[src/rtl/mem_access_stage.sv]
// MEM pipeline stage: performs loads/stores over a req/ack data bus and stalls the front end while busy.
// Optional macro MEM_STAGE_TIMEOUT_EN aborts an access that sees no dmem_ack within TIMEOUT_CYCLES.
module mem_access_stage #(
  parameter int unsigned TIMEOUT_CYCLES = 255,
  parameter int unsigned CNT_W          = 8
) (
  input  logic        clk,
  input  logic        rst_n,
  input  logic [31:0] EXMEM_AluRES,
  input  logic [31:0] EXMEM_StoreData,
  input  logic [2:0]  EXMEM_Funct3,
  input  logic        EXMEM_MemRead,
  input  logic        EXMEM_MemWrite,
  input  logic [4:0]  EXMEM_rd,
  input  logic        EXMEM_WriteBack,
  output logic [31:0] MEM_LoadData,
  output logic [31:0] MEM_AluRES,
  output logic [4:0]  MEM_rd,
  output logic        MEM_WriteBack,
  output logic        mem_stall,
  output logic        mem_misalign,
  output logic        mem_fault,
  output logic        dmem_req,
  output logic        dmem_we,
  output logic [31:0] dmem_addr,
  output logic [31:0] dmem_wdata,
  output logic [3:0]  dmem_wstrb,
  input  logic [31:0] dmem_rdata,
  input  logic        dmem_ack
);

  typedef enum logic [1:0] {IDLE, ACCESS, DONE} state_t;

  state_t      state, state_nxt;
  logic        mem_op, is_load, is_store, misaligned, start, timeout;
  logic [1:0]  off;
  logic [3:0]  st_wstrb;
  logic [31:0] st_wdata, lane, ld_ext, load_q;

  if (TIMEOUT_CYCLES >= (64'd1 << CNT_W)) begin : g_cnt_w_check
    $error("CNT_W too narrow to hold TIMEOUT_CYCLES");
  end

  // A load+store encoding is treated as a plain load.
  always_comb begin
    off      = EXMEM_AluRES[1:0];
    mem_op   = EXMEM_MemRead | EXMEM_MemWrite;
    is_load  = EXMEM_MemRead;
    is_store = EXMEM_MemWrite & ~EXMEM_MemRead;
    if (EXMEM_Funct3[1])      misaligned = (off != 2'b00);
    else if (EXMEM_Funct3[0]) misaligned = off[0];
    else                      misaligned = 1'b0;
    start = (state == IDLE) && mem_op && !misaligned;
  end

  always_comb begin
    st_wstrb = 4'b1111;
    st_wdata = EXMEM_StoreData;
    case (EXMEM_Funct3[1:0])
      2'b00: begin
        st_wstrb = 4'b0001 << off;
        st_wdata = {4{EXMEM_StoreData[7:0]}};
      end
      2'b01: begin
        st_wstrb = 4'b0011 << off;
        st_wdata = {2{EXMEM_StoreData[15:0]}};
      end
      default: ;
    endcase
  end

  // Word loads are always aligned, so the shifted lane equals the raw word for them.
  always_comb begin
    lane = dmem_rdata >> {off, 3'b000};
    case (EXMEM_Funct3)
      3'b000:  ld_ext = {{24{lane[7]}}, lane[7:0]};
      3'b001:  ld_ext = {{16{lane[15]}}, lane[15:0]};
      3'b100:  ld_ext = {24'h0, lane[7:0]};
      3'b101:  ld_ext = {16'h0, lane[15:0]};
      default: ld_ext = lane;
    endcase
  end

`ifdef MEM_STAGE_TIMEOUT_EN
  logic [CNT_W-1:0] cnt;

  assign timeout = (state == ACCESS) && !dmem_ack && (cnt == CNT_W'(TIMEOUT_CYCLES - 1));

  always_ff @(posedge clk) begin
    if (!rst_n) begin
      cnt       <= '0;
      mem_fault <= 1'b0;
    end else begin
      mem_fault <= timeout;
      if (start)                             cnt <= '0;
      else if (state == ACCESS && !dmem_ack) cnt <= cnt + 1'b1;
    end
  end
`else
  assign timeout   = 1'b0;
  assign mem_fault = 1'b0;
`endif

  always_comb begin
    state_nxt     = state;
    MEM_AluRES    = EXMEM_AluRES;
    MEM_rd        = EXMEM_rd;
    MEM_WriteBack = EXMEM_WriteBack;
    MEM_LoadData  = '0;
    mem_stall     = 1'b0;
    mem_misalign  = 1'b0;
    case (state)
      IDLE: begin
        if (mem_op && misaligned) begin
          mem_misalign  = 1'b1;
          MEM_WriteBack = 1'b0;
        end else if (mem_op) begin
          mem_stall     = 1'b1;
          MEM_WriteBack = 1'b0;
          MEM_rd        = '0;
          state_nxt     = ACCESS;
        end
      end
      ACCESS: begin
        mem_stall     = 1'b1;
        MEM_WriteBack = 1'b0;
        MEM_rd        = '0;
        if (dmem_ack || timeout) state_nxt = DONE;
      end
      DONE: begin
        MEM_LoadData  = load_q;
        MEM_WriteBack = EXMEM_WriteBack & ~mem_fault;
        state_nxt     = IDLE;
      end
      default: state_nxt = IDLE;
    endcase
  end

  always_ff @(posedge clk) begin
    if (!rst_n) begin
      state      <= IDLE;
      dmem_req   <= 1'b0;
      dmem_we    <= 1'b0;
      dmem_addr  <= '0;
      dmem_wdata <= '0;
      dmem_wstrb <= '0;
      load_q     <= '0;
    end else begin
      state <= state_nxt;
      if (start) begin
        dmem_req   <= 1'b1;
        dmem_we    <= is_store;
        dmem_addr  <= {EXMEM_AluRES[31:2], 2'b00};
        dmem_wdata <= is_store ? st_wdata : '0;
        dmem_wstrb <= is_store ? st_wstrb : '0;
      end else if (state == ACCESS && (dmem_ack || timeout)) begin
        dmem_req <= 1'b0;
        load_q   <= (is_load && !timeout) ? ld_ext : '0;
      end
    end
  end

endmodule
[config.mk]
export PLATFORM = ihp-sg13g2
export DESIGN_NAME = mem_access_stage
export DESIGN_NICKNAME = d
export VERILOG_FILES = /design/src/rtl/mem_access_stage.sv
export SDC_FILE = /design/constraint.sdc
export NUM_CORES = 1
export LEC_CHECK = 0
export ABC_AREA = 1
export BUFFER_PORTS_ARGS = -buffer_cell sg13g2_buf_2
export CORE_UTILIZATION = 46
export DETAILED_ROUTE_END_ITERATION = 10
export PLACE_DENSITY = 0.85
export SLEW_MARGIN = 25
export SYNTH_ARGS = -nofsm -noshare
export SYNTH_HDL_FRONTEND = slang
export SYNTH_SLANG_ARGS = --single-unit
export TNS_END_PERCENT = 5
[constraint.sdc]
create_clock -name clk -period 0.9 [get_ports clk]
set_input_delay 0.09 -clock clk [delete_from_list [all_inputs] [get_ports clk]]
set_output_delay 0.09 -clock clk [all_outputs]
set_load 0.02 [all_outputs]
[ihp-sg13g2_excerpts/config.mk]
# From ihp-sg13g2/config.mk (excerpt)
# A value set with ?= is a default, which the design's own settings replace.
export DONT_USE_CELLS += \
sg13g2_lgcp_1 \
sg13g2_sighold \
sg13g2_slgcp_1 \
sg13g2_dfrbp_2
export IO_PLACER_V ?= Metal2
export IO_PLACER_H ?= Metal3
export CORE_MARGIN ?= 17.5
export PLACE_DENSITY ?= 0.65
export MIN_ROUTING_LAYER    ?= Metal2
export MAX_ROUTING_LAYER    ?= Metal5
[ihp-sg13g2_excerpts/tech.lef]
# From ihp-sg13g2/lef/sg13g2_tech.lef (excerpt)
LAYER Metal1
  TYPE ROUTING ;
  DIRECTION HORIZONTAL ;
  PITCH 0.42 ;
  WIDTH 0.16 ;
END Metal1
LAYER Metal2
  TYPE ROUTING ;
  DIRECTION VERTICAL ;
  PITCH 0.48 ;
  WIDTH 0.20 ;
END Metal2
LAYER Metal3
  TYPE ROUTING ;
  DIRECTION HORIZONTAL ;
  PITCH 0.42 ;
  WIDTH 0.20 ;
END Metal3
LAYER Metal4
  TYPE ROUTING ;
  DIRECTION VERTICAL ;
  PITCH 0.48 ;
  WIDTH 0.20 ;
END Metal4
LAYER Metal5
  TYPE ROUTING ;
  DIRECTION HORIZONTAL ;
  PITCH 0.42 ;
  WIDTH 0.20 ;
END Metal5
# From ihp-sg13g2/lef/sg13g2_stdcell.lef (excerpt)
SITE CoreSite
  CLASS CORE ;
  SIZE 0.48 BY 3.78 ;
END CoreSite
[ihp-sg13g2_excerpts/setRC.tcl]
# From ihp-sg13g2/setRC.tcl (excerpt)
# kohm/um and pF/um, for estimates until the routed wires are extracted.
set_layer_rc -layer Metal2 -resistance 2.53519E-03 -capacitance 1.69121E-04
set_layer_rc -layer Metal3 -resistance 1.54329E-03 -capacitance 1.82832E-04
set_layer_rc -layer Metal4 -resistance 6.31424E-04 -capacitance 1.66454E-04
set_layer_rc -layer Metal5 -resistance 6.84051E-04 -capacitance 8.57431E-05
set_wire_rc -signal -resistance 2.07259E-03 -capacitance 1.73072E-04
set_wire_rc -clock -resistance 2.48603E-03 -capacitance 1.44812E-04
[ihp-sg13g2_excerpts/cells.lib]
/* An excerpt, not the whole library; the values are those that the flow read. It holds, for a
   selection of cell families, the type with the most total area after synthesis of run 1. It also
   covers part of the worst setup path after synthesis of run 1. Delay tables are given for some
   arcs of that path. Where several tables fit an arc's edges, the slowest sets its delay; tables
   that set no delay on this path are left out. Other cells, attributes and tables are omitted. */
/* ihp-sg13g2/lib/sg13g2_stdcell_typ_1p20V_25C.lib */
library (sg13g2_stdcell_typ_1p20V_25C) {
  delay_model : table_lookup;
  capacitive_load_unit (1,pf);
  leakage_power_unit : "1pW";
  time_unit : "1ns";
  voltage_unit : "1V";
  nom_temperature : 25;
  nom_voltage : 1.2;
  operating_conditions (sg13g2_stdcell_typ_1p20V_25C) {
    process : 1;
    temperature : 25;
    voltage : 1.2;
  }
  lu_table_template (TIMING_DELAY_7x7ds1) {
    variable_1 : input_net_transition;
    variable_2 : total_output_net_capacitance;
  }
  cell (sg13g2_a21oi_1) {
    area : 9.072;
    cell_leakage_power : 114.477;
    pin (Y) {
      direction : "output";
      function : "!((A1*A2)+B1)";
    }
    pin (A1) {
      direction : "input";
      capacitance : 0.00301392;
      rise_capacitance : 0.00298592;
      fall_capacitance : 0.00304192;
    }
    pin (A2) {
      direction : "input";
      capacitance : 0.00304949;
      rise_capacitance : 0.00309582;
      fall_capacitance : 0.00300316;
    }
    pin (B1) {
      direction : "input";
      capacitance : 0.00287829;
      rise_capacitance : 0.0029488;
      fall_capacitance : 0.00280779;
    }
  }
  cell (sg13g2_buf_1) {
    area : 7.2576;
    cell_leakage_power : 110.317;
    pin (X) {
      direction : "output";
      function : "A";
    }
    pin (A) {
      direction : "input";
      capacitance : 0.00226339;
      rise_capacitance : 0.00229273;
      fall_capacitance : 0.00223405;
    }
  }
  cell (sg13g2_dfrbpq_1) {
    area : 48.9888;
    cell_leakage_power : 510.516;
    pin (Q) {
      direction : "output";
      function : "IQ";
    }
    pin (CLK) {
      direction : "input";
      capacitance : 0.00276968;
      rise_capacitance : 0.00296935;
      fall_capacitance : 0.00253673;
    }
    pin (D) {
      direction : "input";
      capacitance : 0.00141962;
      rise_capacitance : 0.00140953;
      fall_capacitance : 0.00142972;
    }
    pin (RESET_B) {
      direction : "input";
      capacitance : 0.00508666;
      rise_capacitance : 0.00509659;
      fall_capacitance : 0.00507838;
    }
    ff (IQ,IQN) {
      clear : "RESET_B'";
      clocked_on : "CLK";
      next_state : "D";
    }
  }
  cell (sg13g2_nand2_1) {
    area : 7.2576;
    cell_leakage_power : 81.2456;
    pin (Y) {
      direction : "output";
      function : "!(A*B)";
    }
    pin (A) {
      direction : "input";
      capacitance : 0.00288593;
      rise_capacitance : 0.00292764;
      fall_capacitance : 0.00284422;
    }
    pin (B) {
      direction : "input";
      capacitance : 0.00297812;
      rise_capacitance : 0.00309603;
      fall_capacitance : 0.0028602;
    }
  }
  cell (sg13g2_nor2_1) {
    area : 7.2576;
    pin (Y) {
      direction : "output";
      function : "!(A+B)";
      timing () {
        related_pin : "B";
        timing_sense : negative_unate;
        timing_type : combinational;
        cell_rise (TIMING_DELAY_7x7ds1) {
          index_1 ("0.0186, 0.0966, 0.174, 0.3294, 0.6408, 1.263, 2.5074");
          index_2 ("0.001, 0.0234, 0.039, 0.0648, 0.108, 0.18, 0.3");
          values ( \
            "0.0354437, 0.167884, 0.257977, 0.406183, 0.654438, 1.06774, 1.75696", \
            "0.0583183, 0.203188, 0.293381, 0.442158, 0.690831, 1.10461, 1.79402", \
            "0.0706742, 0.236449, 0.327929, 0.476635, 0.725244, 1.14, 1.82824", \
            "0.0875366, 0.294866, 0.395804, 0.54924, 0.798443, 1.21217, 1.90141", \
            "0.110238, 0.382659, 0.507416, 0.682432, 0.944948, 1.36212, 2.05097", \
            "0.139966, 0.503209, 0.664244, 0.885028, 1.19355, 1.64636, 2.34522", \
            "0.178398, 0.659607, 0.878351, 1.16965, 1.5666, 2.11326, 2.89652" \
          );
        }
      }
    }
    pin (A) {
      direction : "input";
      capacitance : 0.00304068;
      rise_capacitance : 0.00301218;
      fall_capacitance : 0.00306918;
    }
    pin (B) {
      direction : "input";
      capacitance : 0.00291906;
      rise_capacitance : 0.00299277;
      fall_capacitance : 0.00284534;
    }
  }
  cell (sg13g2_o21ai_1) {
    area : 9.072;
    cell_leakage_power : 126.64;
    pin (Y) {
      direction : "output";
      function : "!((A1+A2)*B1)";
      timing () {
        related_pin : "B1";
        timing_sense : negative_unate;
        timing_type : combinational;
        when : "(!A1 * A2)";
        cell_fall (TIMING_DELAY_7x7ds1) {
          index_1 ("0.0186, 0.0966, 0.174, 0.3294, 0.6408, 1.263, 2.5074");
          index_2 ("0.001, 0.0234, 0.039, 0.0648, 0.108, 0.18, 0.3");
          values ( \
            "0.0305325, 0.125421, 0.189685, 0.295857, 0.473533, 0.769475, 1.2627", \
            "0.0513187, 0.164905, 0.230136, 0.336448, 0.514298, 0.81075, 1.30396", \
            "0.0623565, 0.198658, 0.268314, 0.376429, 0.554242, 0.850408, 1.34397", \
            "0.0764785, 0.250706, 0.332275, 0.450627, 0.633447, 0.929889, 1.42266", \
            "0.0946925, 0.325776, 0.429484, 0.57201, 0.778373, 1.08925, 1.58432", \
            "0.116567, 0.429012, 0.565673, 0.750947, 1.00547, 1.36629, 1.89842", \
            "0.139551, 0.558188, 0.747135, 0.995308, 1.33004, 1.78661, 2.42144" \
          );
        }
      }
    }
    pin (A1) {
      direction : "input";
      capacitance : 0.00337155;
      rise_capacitance : 0.00346418;
      fall_capacitance : 0.00327892;
    }
    pin (A2) {
      direction : "input";
      capacitance : 0.0033406;
      rise_capacitance : 0.00352754;
      fall_capacitance : 0.00315366;
    }
    pin (B1) {
      direction : "input";
      capacitance : 0.00320963;
      rise_capacitance : 0.00329962;
      fall_capacitance : 0.00311964;
    }
  }
}
Use of the excerpt's cells after synthesis of run 1.
Instances and area: dfrbpq_1 (number 102, area 4996.9 um^2); nand2_1 (number 184, area 1335.4 um^2); a21oi_1 (number 109, area 988.8 um^2); o21ai_1 (number 57, area 517.1 um^2); buf_1 (number 67, area 486.3 um^2); nor2_1 (number 15, area 108.9 um^2); types not in the excerpt (20) (number 220, area 2084.4 um^2); all cells (number 754, area 10517.8 um^2).

Slew, load and delay along the worst setup path after synthesis of run 1. No wires, ideal clock.

Path kind: flip-flop to flip-flop. Clock arrival at the launching flip-flop: 0.0000 ns.

Arc by arc: dfrbpq_1 (arc CLK to Q, edges rise to fall, input slew 0.0000 ns, fanout 3, load capacitance 0.0115 pF, arc delay 0.1711 ns, output arrival 0.1711 ns); inv_1 (arc A to Y, edges fall to rise, input slew 0.0447 ns, fanout 1, load capacitance 0.0033 pF, arc delay 0.0344 ns, output arrival 0.2055 ns); o21ai_1 (arc B1 to Y, edges rise to fall, input slew 0.0270 ns, fanout 2, load capacitance 0.0057 pF, arc delay 0.0530 ns, output arrival 0.2584 ns); nor2_1 (arc B to Y, edges fall to rise, input slew 0.0512 ns, fanout 2, load capacitance 0.0082 pF, arc delay 0.0895 ns, output arrival 0.3480 ns); nand2_2 (arc B to Y, edges rise to fall, input slew 0.0906 ns, fanout 1, load capacitance 0.0084 pF, arc delay 0.0736 ns, output arrival 0.4216 ns); buf_8 (arc A to X, edges fall to fall, input slew 0.0470 ns, fanout 10, load capacitance 0.0282 pF, arc delay 0.0862 ns, output arrival 0.5078 ns); nor2_2 (arc B to Y, edges fall to rise, input slew 0.0270 ns, fanout 1, load capacitance 0.0087 pF, arc delay 0.0573 ns, output arrival 0.5651 ns); buf_8 (arc A to X, edges rise to rise, input slew 0.0560 ns, fanout 10, load capacitance 0.0481 pF, arc delay 0.0926 ns, output arrival 0.6577 ns); buf_8 (arc A to X, edges rise to rise, input slew 0.0386 ns, fanout 10, load capacitance 0.0313 pF, arc delay 0.0775 ns, output arrival 0.7351 ns); nand2b_1 (arc B to Y, edges rise to fall, input slew 0.0299 ns, fanout 1, load capacitance 0.0030 pF, arc delay 0.0500 ns, output arrival 0.7852 ns); a21oi_1 (arc A1 to Y, edges fall to rise, input slew 0.0345 ns, fanout 1, load capacitance 0.0014 pF, arc delay 0.0546 ns, output arrival 0.8397 ns).

Arrival: 0.8397 ns. Data required time: 0.7738 ns. Slack: -0.0659 ns.

==> results of run 1 <==
==> final cells by class <==
cell class	count	area [um2]
clock buffers	17	749
fillers	999	6170
clock inverters	10	54.4
repair buffers	417	4630
tie cells	105	762
multi-input cells	506	4540
flip-flops and latches	102	5000
inverters	52	321
==> kinds of logic after synthesis <==
family / Yosys count / share of synthesized area (%)
compound gates: 176 / 15.4
buf+inv: 144 / 11.2
flops: 102 / 47.5
mux: 7 / 1.21
other cells: 2 / 0.138
simple gates: 323 / 24.6
==> layout by cell type, fill, tap and decap left out <==
| master | Yosys | final |
|---|---|---|
| buf_2 | 10 | 272 |
| nand2_1 | 184 | 171 |
| o21ai_1 | 57 | 57 |
| buf_1 | 67 | 67 |
| nand2b_1 | 10 | 10 |
| buf_8 | 7 | 39 |
| a22oi_1 | 8 | 8 |
| dfrbpq_1 | 102 | 100 |
| nor2b_1 | 46 | 25 |
| buf_16 | 0 | 21 |
| dlygate4sd3_1 | 0 | 24 |
| inv_2 | 2 | 4 |
| nand3_1 | 52 | 52 |
| a21oi_2 | 1 | 15 |
| inv_8 | 2 | 2 |
| nor2b_2 | 0 | 21 |
| tielo | 1 | 3 |
| tiehi | 1 | 102 |
| dfrbpq_2 | 0 | 2 |
| nor2_1 | 15 | 14 |
| inv_1 | 47 | 55 |
| inv_4 | 1 | 1 |
| a21o_2 | 0 | 1 |
| a21oi_1 | 109 | 95 |
| nor2_2 | 5 | 6 |
| nor3_1 | 1 | 1 |
| buf_4 | 8 | 11 |
| nand2_2 | 3 | 16 |
| mux2_1 | 7 | 7 |
| and2_1 | 7 | 7 |
==> power by group through the flow <==
stage | clock network, uW | logic [uW] | registers, uW
after floorplan | 0 | 754 | 6620
after detailed placement | 0 | 1560 | 6530
after CTS | 4070 | 1680 | 6470
after global routing | 4260 | 2040 | 6490
final | 4040 | 1900 | 6480
after global placement | 0 | 1540 | 6520
==> repair_timing <==
item,CTS,global route
hold buffers,23,1
setup endpoints to repair,141,141
resized for setup,36,82
hold endpoints to repair,22,1
pin swaps,1,7
setup buffers,2,4
==> metrics by stage <==
step | cell area [um2] | util (%) | cells
detailed placement | 14100 | 63.3 | 1152
finish | 16100 | 72.2 | 1209
global route | 16100 | 72.2 | 1209
CTS | 15400 | 69.4 | 1204
global placement | 14100 | 63.3 | 1152
floorplan | 11300 | - | 857
==> Yosys cell counts, drive strengths merged (8+ instances only) <==
cell type	n
nand2	187
a21oi	110
dfrbpq	102
buf	92
o21ai	57
inv	52
nand3	52
nor2b	46
nor2	20
nand2b	10
a22oi	8
==> registers in the layout, indices dropped and copies added, names as in the netlist <==
name,count
dmem_wdata,32
state,2
dmem_addr,30
dmem_req,1
dmem_wstrb,4
dmem_we,1
load_q,32
==> routing by layer <==
metal / track usage (%) / up-vias
Metal5: 0 / -
Metal4: 0.374 / 4
Metal3: 18.0 / 211
Metal2: 27.1 / 2894
Metal1: - / 3285
==> path summary, 6_finish.rpt <==
path                     from        endpoint  slack, ps
min          EXMEM_AluRES[29]   dmem_addr[29]         10
max                  state[1]  dmem_wdata[10]       -280
min reg2reg     dmem_addr[26]   dmem_addr[26]        290
max reg2reg          state[1]  dmem_wdata[10]       -280
==> worst max-delay path: cells and delay by family, from the launching register on <==
kind | cells | cell delay (ps)
flops | 1 | 190
buf+inv | 5 | 400
simple gates | 4 | 330
compound gates | 2 | 140
==> summary.md, run 1 <==
| Metric | Value |
|---|---|
| Run status | `finished, violations left` |
| Failing checks | `fanout limit, setup timing` |
| H-tree levels | `4` |
| Max_slew headroom | `91.8%` |
| Routed wl Metal3 | `13.5 mm` |
| Final Hold Fails | `0` |
| Die Width | `approximately 190 um` |
| Final routed DRC violation total | `0` |
| First-pass GRT wire length | `about 44 mm` |
| Seq/Total Area, Yosys | `approximately 48%` |
| Final setup violation count | `137` |
| Largest net degree at the start of global routing | `17` |
| DR WL/cell | `25.3 um` |
| Fmax | `~850 MHz` |
| Via-to-Cell Ratio | `5.29` |
| TritonCTS clock tree | `built` |
| Initial antenna violation count | `0` |
| Yosys cell types | `26` |
| Comb pwr share | `15.3%` |
| Vias in the first global route | `6,430` |
| Diodes inserted | `0` |
| Sw Share | `19.5%` |
| Cell internal pwr | `9990 uW` |
| Period utilisation layout | `131%` |
| DPL Wire Length | `23.8 mm` |
| Share of layout cells above drive strength 1 | `between 30% and 40%` |
| Slowest stage delay, CP | `approximately 190 ps` |
| Die Y | `186 um` |
| CTS Sinks | `102` |
| Synthesis-to-layout area growth | `52.6%` |
| CP max-delay cell | `dfrbpq_2` |
| Reg2Reg Depth | `11` |
| Synthesized flop and latch total | `102` |
| Tapcells | `0` |
| Worst-case vdd ir drop | `roughly 0.023 V` |
| CTS max path bufs | `2` |
| Vias | `6,394` |
| HP Class | `input port to flop` |
| Number of nets in the layout | `around 1,300` |
| Port-buffer cells | `249` |
| Synthesized area | `10,500 um2` |
| Final setup TNS | `-22,910 ps` |
| Clock power share | `around a third` |
| Maxcap violations | `0` |
| Final Critical Period | `1180 ps` |
| Worst Clk Skew | `5.13 ps` |
| Core box area | `22,200 um2` |
| Leakage power | `0.526 uW` |
| Clock Pin Slew Worst Setup and Hold Paths | `about 30 ps` |
| Area fraction of the dominant cell type after synthesis | `47.5%` |
| Detailed Route WL | `30.6 mm` |
| Highest routed layer | `Metal5` |
| RSZ-0062 raised after global routing | `true` |
| Tot Pwr | `12,400 uW` |
| Global Route Usage Sum | `~11%` |
| Worst Path Arrival | `1350 ps` |
| Syn_area_per_cell | `13.9 um2` |
| Pre-CTS WS | `-242 ps` |
| Crit-path cells | `inv_2, o21ai_1, buf_1, nor2_2, nand2_2, buf_4, nor2_2, buf_8, buf_8, nand2_1, a21oi_1` |
| Clock root buffer | `buf_8` |
| Metal4 wire len | `1.25 mm` |
| FP Rows | `39` |
| Crit. End Element | `flop` |
| Final WS setup | `-283 ps` |
| Clk Latency, worst-skew pair | `300 ps` |
| Required @ worst endpoint | `1070 ps` |
| Cell Pwr Density | `roughly 770 nW/um2` |
| Most used DFF post-synth | `dfrbpq_1` |
| Max Fanout on Critical Path | `8` |
| CTS Buf Count | `17` |
| Synth area leader | `dfrbpq_1` |
| Grt total ovfl | `0` |
| Worst hold stages | `3` |
| Flop pwr share | `52.2%` |
| Crit Path Category | `flop to flop` |
| Worst Tran Pin Value | `206 ps` |
| DR iter-0 viols | `around 460` |
| Hold Slack | `13.5 ps` |
| ANT nets after route | `0` |
| Initial Util | `47.3%` |
| Placer Congestion | `0.599` |
| Final slew viol count | `0` |
| TritonRoute pass-1 iters | `4` |
| Metal2 wire length | `15.8 mm` |
| Syn Inst Count | `754` |
| Psw | `2430 uW` |
| Max-fanout violation count | `1` |
| Area contributors post-synth | `dfrbpq_1 48%, nand2_1 13%, a21oi_1 9.4%` |
| IO Pins | `253` |
| Setup crit start kind | `flop` |
| Yosys warnings | `1` |
| Die Footprint | `34,700 um2` |
(Power assumes the default switching activity.)
==> run 2, diff against run 1 <==
BUFFER_PORTS_ARGS = -buffer_cell sg13g2_buf_4   (was -buffer_cell sg13g2_buf_2)
==> summary.md, run 2 (same netlist as run 1, synthesis figures left out) <==
| Metric | Value |
|---|---|
| Synthesis-to-layout area growth | `62.1% (was 52.6%)` |
| Vias | `6,351 (was 6,394)` |
| CTS Buf Count | `17 (unchanged)` |
| Worst-case vdd ir drop | `0.0125 V (was 0.0235 V)` |
| CP max-delay cell | `dfrbpq_1 (was dfrbpq_2)` |
| Worst hold stages | `3 (unchanged)` |
| Required @ worst endpoint | `810 ps (was 1070 ps)` |
| H-tree levels | `4 (unchanged)` |
| Number of nets in the layout | `1,309 (was 1,311)` |
| Setup crit start kind | `flop (unchanged)` |
| Worst Path Buf+Inv | `5 (unchanged)` |
| Register area | `5000 um2 (about the same)` |
| Die Width | `186 um (unchanged)` |
| Number of fill cells | `956 (was 999)` |
| Clk Latency, worst-skew pair | `300 ps (about the same)` |
| Failing checks | `fanout limit, setup timing (unchanged)` |
| Most common cell after layout, fill and taps aside | `buf_4 (was buf_2)` |
| Via-to-Cell Ratio | `5.26 (was 5.29)` |
| Final Critical Period | `1140 ps (was 1180 ps)` |
| Cell Pwr Density | `733 nW/um2 (was 774 nW/um2)` |
| Psw | `2430 uW (about the same)` |
| Clock power share | `32.5% (about the same)` |
| Cell internal pwr | `10,100 uW (was 9990 uW)` |
| Share of layout cells above drive strength 1 | `31.0% (was 34.0%)` |
| Die Y | `186 um (unchanged)` |
| Detailed Route WL | `31.4 mm (was 30.6 mm)` |
| First-pass GRT wire length | `46.0 mm (was 43.5 mm)` |
| Crit-path cells | `inv_2, buf_1, nand2_2, buf_8, buf_8, nor2b_2, buf_8 (was inv_2, o21ai_1, buf_1, nor2_2, nand2_2, buf_4, nor2_2, buf_8, buf_8, nand2_1, a21oi_1)` |
| Worst Hold Launch | `EXMEM_StoreData[4] (was EXMEM_AluRES[29])` |
| Hold Slack | `11.1 ps (was 13.5 ps)` |
| Metal4 usage | `0.504% (was 0.374%)` |
| Clock root buffer | `buf_8 (unchanged)` |
| Placement Cell Area | `15,300 um2 (was 14,100 um2)` |
| Slowest stage delay, CP | `180 ps (was 190 ps)` |
| Worst Clk Skew | `3.32 ps (was 5.13 ps)` |
| Placer Congestion | `0.585 (was 0.599)` |
| Max_slew headroom | `93.0% (was 91.8%)` |
| Final routed DRC violation total | `0 (unchanged)` |
| Crit. End Element | `output port (was flop)` |
| Core box area | `22,200 um2 (unchanged)` |
| Port-buffer cells | `249 (unchanged)` |
| Cell area after layout | `17,000 um2 (was 16,100 um2)` |
| Max Fanout on Critical Path | `7 (was 8)` |
| Die Footprint | `34,700 um2 (unchanged)` |
| Tapcells | `0 (unchanged)` |
| Run status | `finished, violations left (unchanged)` |
| TritonCTS clock tree | `built (unchanged)` |
| R2R Setup Slk | `-190 ps (was -280 ps)` |
| Final Hold Fails | `0 (unchanged)` |
| Sw Share | `19.4% (was 19.5%)` |
| Comb pwr share | `15.6% (was 15.3%)` |
| Crit-path leading delay family | `buffers and inverters (unchanged)` |
| Top Usage Layer GRT | `Metal2 (unchanged)` |
| Most frequent cells in the layout | `231 x buf_4, 183 x nand2_1, 109 x a21oi_1 (was 272 x buf_2, 171 x nand2_1, 102 x tiehi)` |
| Clock Pin Slew Worst Setup and Hold Paths | `30 ps (about the same)` |
| Max-fanout violation count | `1 (unchanged)` |
| Worst Tran Pin Value | `175 ps (was 206 ps)` |
| Final WS setup | `-240 ps (was -283 ps)` |
| Initial Util | `47.3% (unchanged)` |
| Crit path top cell by count | `buf_8` |
| HP Class | `input port to flop (unchanged)` |
| Global Route Usage Sum | `11.8% (was 11.1%)` |
| DR WL/cell | `26.0 um (was 25.3 um)` |
| Largest net degree at the start of global routing | `17 (unchanged)` |
| FP Rows | `39 (unchanged)` |
| Post-Layout Cell Count | `1,207 (was 1,209)` |
| Final setup violation count | `134 (was 137)` |
| Worst Path Arrival | `1050 ps (was 1350 ps)` |
| Leakage power | `0.489 uW (was 0.526 uW)` |
| Crit Path Category | `flop to output port (was flop to flop)` |
| Grt total ovfl | `0 (unchanged)` |
| Vias in the first global route | `6,458 (was 6,430)` |
| DPL Wire Length | `25.2 mm (was 23.8 mm)` |
| IO Pins | `253 (unchanged)` |
| Initial antenna violation count | `0 (unchanged)` |
| RR Startpoint | `state[1] (unchanged)` |
| CTS Sinks | `102 (unchanged)` |
| Period utilisation layout | `127% (was 131%)` |
| Area occupied by multi-input gates | `4450 um2 (was 4540 um2)` |
| Hold EP | `dmem_wdata[4] (was dmem_addr[29])` |
| FF-to-FF End | `dmem_addr[21] (was dmem_wdata[10])` |
| Final slew viol count | `0 (unchanged)` |
| TritonRoute pass-1 iters | `5 (was 4)` |
| Reg2Reg Depth | `8 (was 11)` |
| Flop pwr share | `51.9% (was 52.2%)` |
| DR iter-0 viols | `312 (was 457)` |
| Diodes inserted | `0 (unchanged)` |
| Placed Instances | `1,147 (was 1,152)` |
| RSZ-0062 raised after global routing | `true (unchanged)` |
| ANT nets after route | `0 (unchanged)` |
| Final setup TNS | `-18,340 ps (was -22,910 ps)` |
| GR Layer Usage Metal3 | `18.5% (was 18.0%)` |
| Metal2 Usage GRT | `29.4% (was 27.1%)` |
| Top Registers | `dmem_wdata: 32 flops, load_q: 32 flops, dmem_addr: 30 flops (unchanged)` |
| Fmax | `877 MHz (was 845 MHz)` |
| CTS max path bufs | `2 (unchanged)` |
| Maxcap violations | `0 (unchanged)` |
[run 2: timing repair]
item                                   4_1_cts  5_1_grt
endpoints found under the hold margin       25        0
gates resized for setup                     56       27
setup endpoints to repair                  140      142
setup buffers                                4        4
hold buffers                                25        0
pin swaps                                    1        1
[run 2: power by group through the flow]
stage / Combinational (uW) / Sequential, uW / Clock [uW]
after floorplan: 754 / 6620 / 0
after global placement: 1740 / 6530 / 0
after detailed placement: 1770 / 6530 / 0
after CTS: 1900 / 6480 / 4110
after global routing: 2090 / 6490 / 4290
final: 1950 / 6480 / 4060
[run 2: worst max-delay path by stage]
| stage | slack, ps | cells after the start | start | to |
|---|---|---|---|---|
| 5_1_grt | -320 | 7 | state[1] | MEM_rd[0] |
| 3_3_place_gp | -190 | 10 | EXMEM_Funct3[1] | load_q[14] |
| 2_1_floorplan | -60 | 10 | state[1] | dmem_wdata[23] |
| 3_5_place_dp | -230 | 11 | EXMEM_Funct3[1] | load_q[13] |
| 4_1_cts | -260 | 6 | state[1] | MEM_rd[4] |
| 6_report | -240 | 7 | state[0] | MEM_LoadData[5] |
[run 2: cell type report]
class | instances | share of cell area [%]
Clock buffer | 17 | 4.40
Clock inverter | 10 | 0.319
Inverter | 52 | 1.87
Multi-Input combinational cell | 506 | 26.1
Sequential cell | 102 | 29.3
Tie cell | 105 | 4.47
Timing Repair Buffer | 415 | 33.5
[run 2: per-stage QoR]
step                total power, uW  util (%)  worst slack (ps)
detailed placement             8310      68.7              -232
global route                  12900      76.7              -317
CTS                           12500      75.8              -259
floorplan                      7370         -             -58.0
finish                        12500      76.7              -240
global placement               8260      68.7              -194
[run 2: routing by layer]
metal | share of wire (%) | vias up | wire length (um)
Metal1 | - | 3287 | -
Metal3 | 44 | 173 | 14000
Metal4 | 3.7 | 0 | 1160
Metal5 | 0 | - | 0
Metal2 | 52 | 2891 | 16200
[run 2: worst min-delay path: stages]
cell and delay, ps:
buf_4 60, a22oi_1 70, nor2_1 50
==> run 3, diff against run 2 <==
CAP_MARGIN = 10   (was default)
RECOVER_POWER = 100   (was default)
==> summary.md, run 3 (same netlist as run 1, synthesis figures left out) <==
| Metric | Value |
|---|---|
| Clk Latency, worst-skew pair | `300 ps (about the same)` |
| Final slew viol count | `0 (unchanged)` |
| Die Y | `186 um (unchanged)` |
| Crit. End Element | `output port (unchanged)` |
| Clock Pin Slew Worst Setup and Hold Paths | `30 ps (about the same)` |
| Final routed DRC violation total | `0 (unchanged)` |
| ANT nets after route | `0 (unchanged)` |
| Initial Util | `47.3% (unchanged)` |
| Initial antenna violation count | `0 (unchanged)` |
| Grt total ovfl | `0 (unchanged)` |
| Final setup TNS | `-18,600 ps (was -18,340 ps)` |
| Final Hold Fails | `0 (unchanged)` |
| Tapcells | `0 (unchanged)` |
| Routed wl Metal3 | `13.9 mm (was 14.0 mm)` |
| Fmax | `876 MHz (was 877 MHz)` |
| DPL Wire Length | `25.2 mm (unchanged)` |
| Max Fanout on Critical Path | `7 (unchanged)` |
| CTS max path bufs | `2 (unchanged)` |
| Post-Layout Cell Count | `1,207 (unchanged)` |
| Failing checks | `fanout limit, setup timing (unchanged)` |
| Setup crit start kind | `flop (unchanged)` |
| TritonRoute pass-1 iters | `5 (unchanged)` |
| Final setup violation count | `134 (unchanged)` |
| Most common cell after layout, fill and taps aside | `nand2_1 (was buf_4)` |
| TritonCTS clock tree | `built (unchanged)` |
| Required @ worst endpoint | `810 ps (about the same)` |
| Maxcap violations | `0 (unchanged)` |
| Detailed Route WL | `31.3 mm (was 31.4 mm)` |
| Synthesis-to-layout area growth | `55.8% (was 62.1%)` |
| Share of layout cells above drive strength 1 | `22.7% (was 31.0%)` |
| Leakage power | `0.505 uW (was 0.489 uW)` |
| FP Rows | `39 (unchanged)` |
| Vias | `6,435 (was 6,351)` |
| Most frequent cells in the layout | `183 x nand2_1, 173 x buf_1, 133 x buf_4 (was 231 x buf_4, 183 x nand2_1, 109 x a21oi_1)` |
| Worst Path Arrival | `1050 ps (about the same)` |
| Vias in the first global route | `6,458 (unchanged)` |
| Period utilisation layout | `127% (about the same)` |
| Cell area after layout | `16,400 um2 (was 17,000 um2)` |
| Via-to-Cell Ratio | `5.33 (was 5.26)` |
| Placement Cell Area | `15,300 um2 (unchanged)` |
| Clock root buffer | `buf_8 (unchanged)` |
| Worst Clk Skew | `3.27 ps (was 3.32 ps)` |
| Cell Pwr Density | `752 nW/um2 (was 733 nW/um2)` |
| CTS Buf Count | `17 (unchanged)` |
| DR iter-0 viols | `341 (was 312)` |
| H-tree levels | `4 (unchanged)` |
| Worst-case vdd ir drop | `0.0159 V (was 0.0125 V)` |
| RSZ-0062 raised after global routing | `true (unchanged)` |
| Final Critical Period | `1140 ps (about the same)` |
| Number of fill cells | `1,024 (was 956)` |
| Die Footprint | `34,700 um2 (unchanged)` |
| Top Registers | `dmem_wdata: 32 flops, load_q: 32 flops, dmem_addr: 30 flops (unchanged)` |
| CTS Sinks | `102 (unchanged)` |
| First-pass GRT wire length | `46.0 mm (unchanged)` |
| Final WS setup | `-241 ps (was -240 ps)` |
| Metal2 wire length | `16.2 mm (about the same)` |
| Placed Instances | `1,147 (unchanged)` |
| Core box area | `22,200 um2 (unchanged)` |
| Crit Path Category | `flop to output port (unchanged)` |
| Max_slew headroom | `93.0% (unchanged)` |
| Worst Tran Pin Value | `175 ps (about the same)` |
| Pre-CTS WS | `-232 ps (unchanged)` |
| IO Pins | `253 (unchanged)` |
| Global Route Usage Sum | `11.8% (unchanged)` |
| DR WL/cell | `26.0 um (about the same)` |
| Largest net degree at the start of global routing | `17 (unchanged)` |
| Die Width | `186 um (unchanged)` |
| Placer Congestion | `0.585 (unchanged)` |
| Port-buffer cells | `249 (unchanged)` |
| Metal4 wire len | `1.27 mm (was 1.16 mm)` |
| HP Class | `input port to flop (unchanged)` |
| Number of nets in the layout | `1,309 (unchanged)` |
| Diodes inserted | `0 (unchanged)` |
| Run status | `finished, violations left (unchanged)` |
| Max-fanout violation count | `1 (unchanged)` |
| Hold Slack | `10.1 ps (was 11.1 ps)` |
[run 3: cell types whose count changed in the layout (fill, tap and decap cells not counted)]
cell / before / now
buf_2: 34 / 32
buf_4: 231 / 133
dlygate4sd1_1: 0 / 8
buf_1: 81 / 173
[run 3: repair_timing]
| item | in CTS | in global routing |
|---|---|---|
| setup endpoints to repair | 140 | 142 |
| hold endpoints to repair | 25 | 0 |
| pin swaps | 1 | 1 |
| gates resized for setup | 56 | 27 |
| hold buffers | 25 | 0 |
| setup buffers | 4 | 4 |
[run 3: final timing paths]
path,to,slack (ps),cells past startpoint,from
setup / recovery,MEM_LoadData[25],-240,7,state[0]
hold / removal,dmem_wdata[4],10,3,EXMEM_StoreData[4]
setup reg to reg,dmem_addr[21],-200,8,state[1]
hold reg to reg,dmem_addr[19],290,2,dmem_addr[19]
[run 3: cell type report]
type                            count  area [um2]  area share [%]
Tie cell                          105         762            4.65
Sequential cell                   102        5000            30.5
Multi-Input combinational cell    506        4450            27.1
Clock inverter                     10        54.4           0.332
Inverter                           52         319            1.95
Timing Repair Buffer              415        5060            30.9
Clock buffer                       17         749            4.57
[run 3: metal layers]
metal	global-route usage, %	part of all wire [%]
Metal2	29.4	52
Metal5	0	0
Metal4	0.504	4.0
Metal3	18.5	44
[run 3: where the power goes]
group | internal, uW | switching (uW) | total, uW
logic | 815 | 983 | 1800
clock network | 2690 | 1360 | 4050
registers | 6410 | 66.4 | 6470
total | 9920 | 2410 | 12300
[run 3: worst max-delay path, cell delays in order (launching register included)]
cell and delay (ps):
dfrbpq_1 180, inv_2 40, buf_1 70, nand2_2 90, buf_8 110, buf_8 80, nor2b_2 90, buf_8 100
[run 3: metrics by stage]
stage               total power (uW)  utilization, %
CTS                            12500            75.8
floorplan                       7370               -
finish                         12300            73.8
global placement                8260            68.7
global route                   12700            73.8
detailed placement              8310            68.7
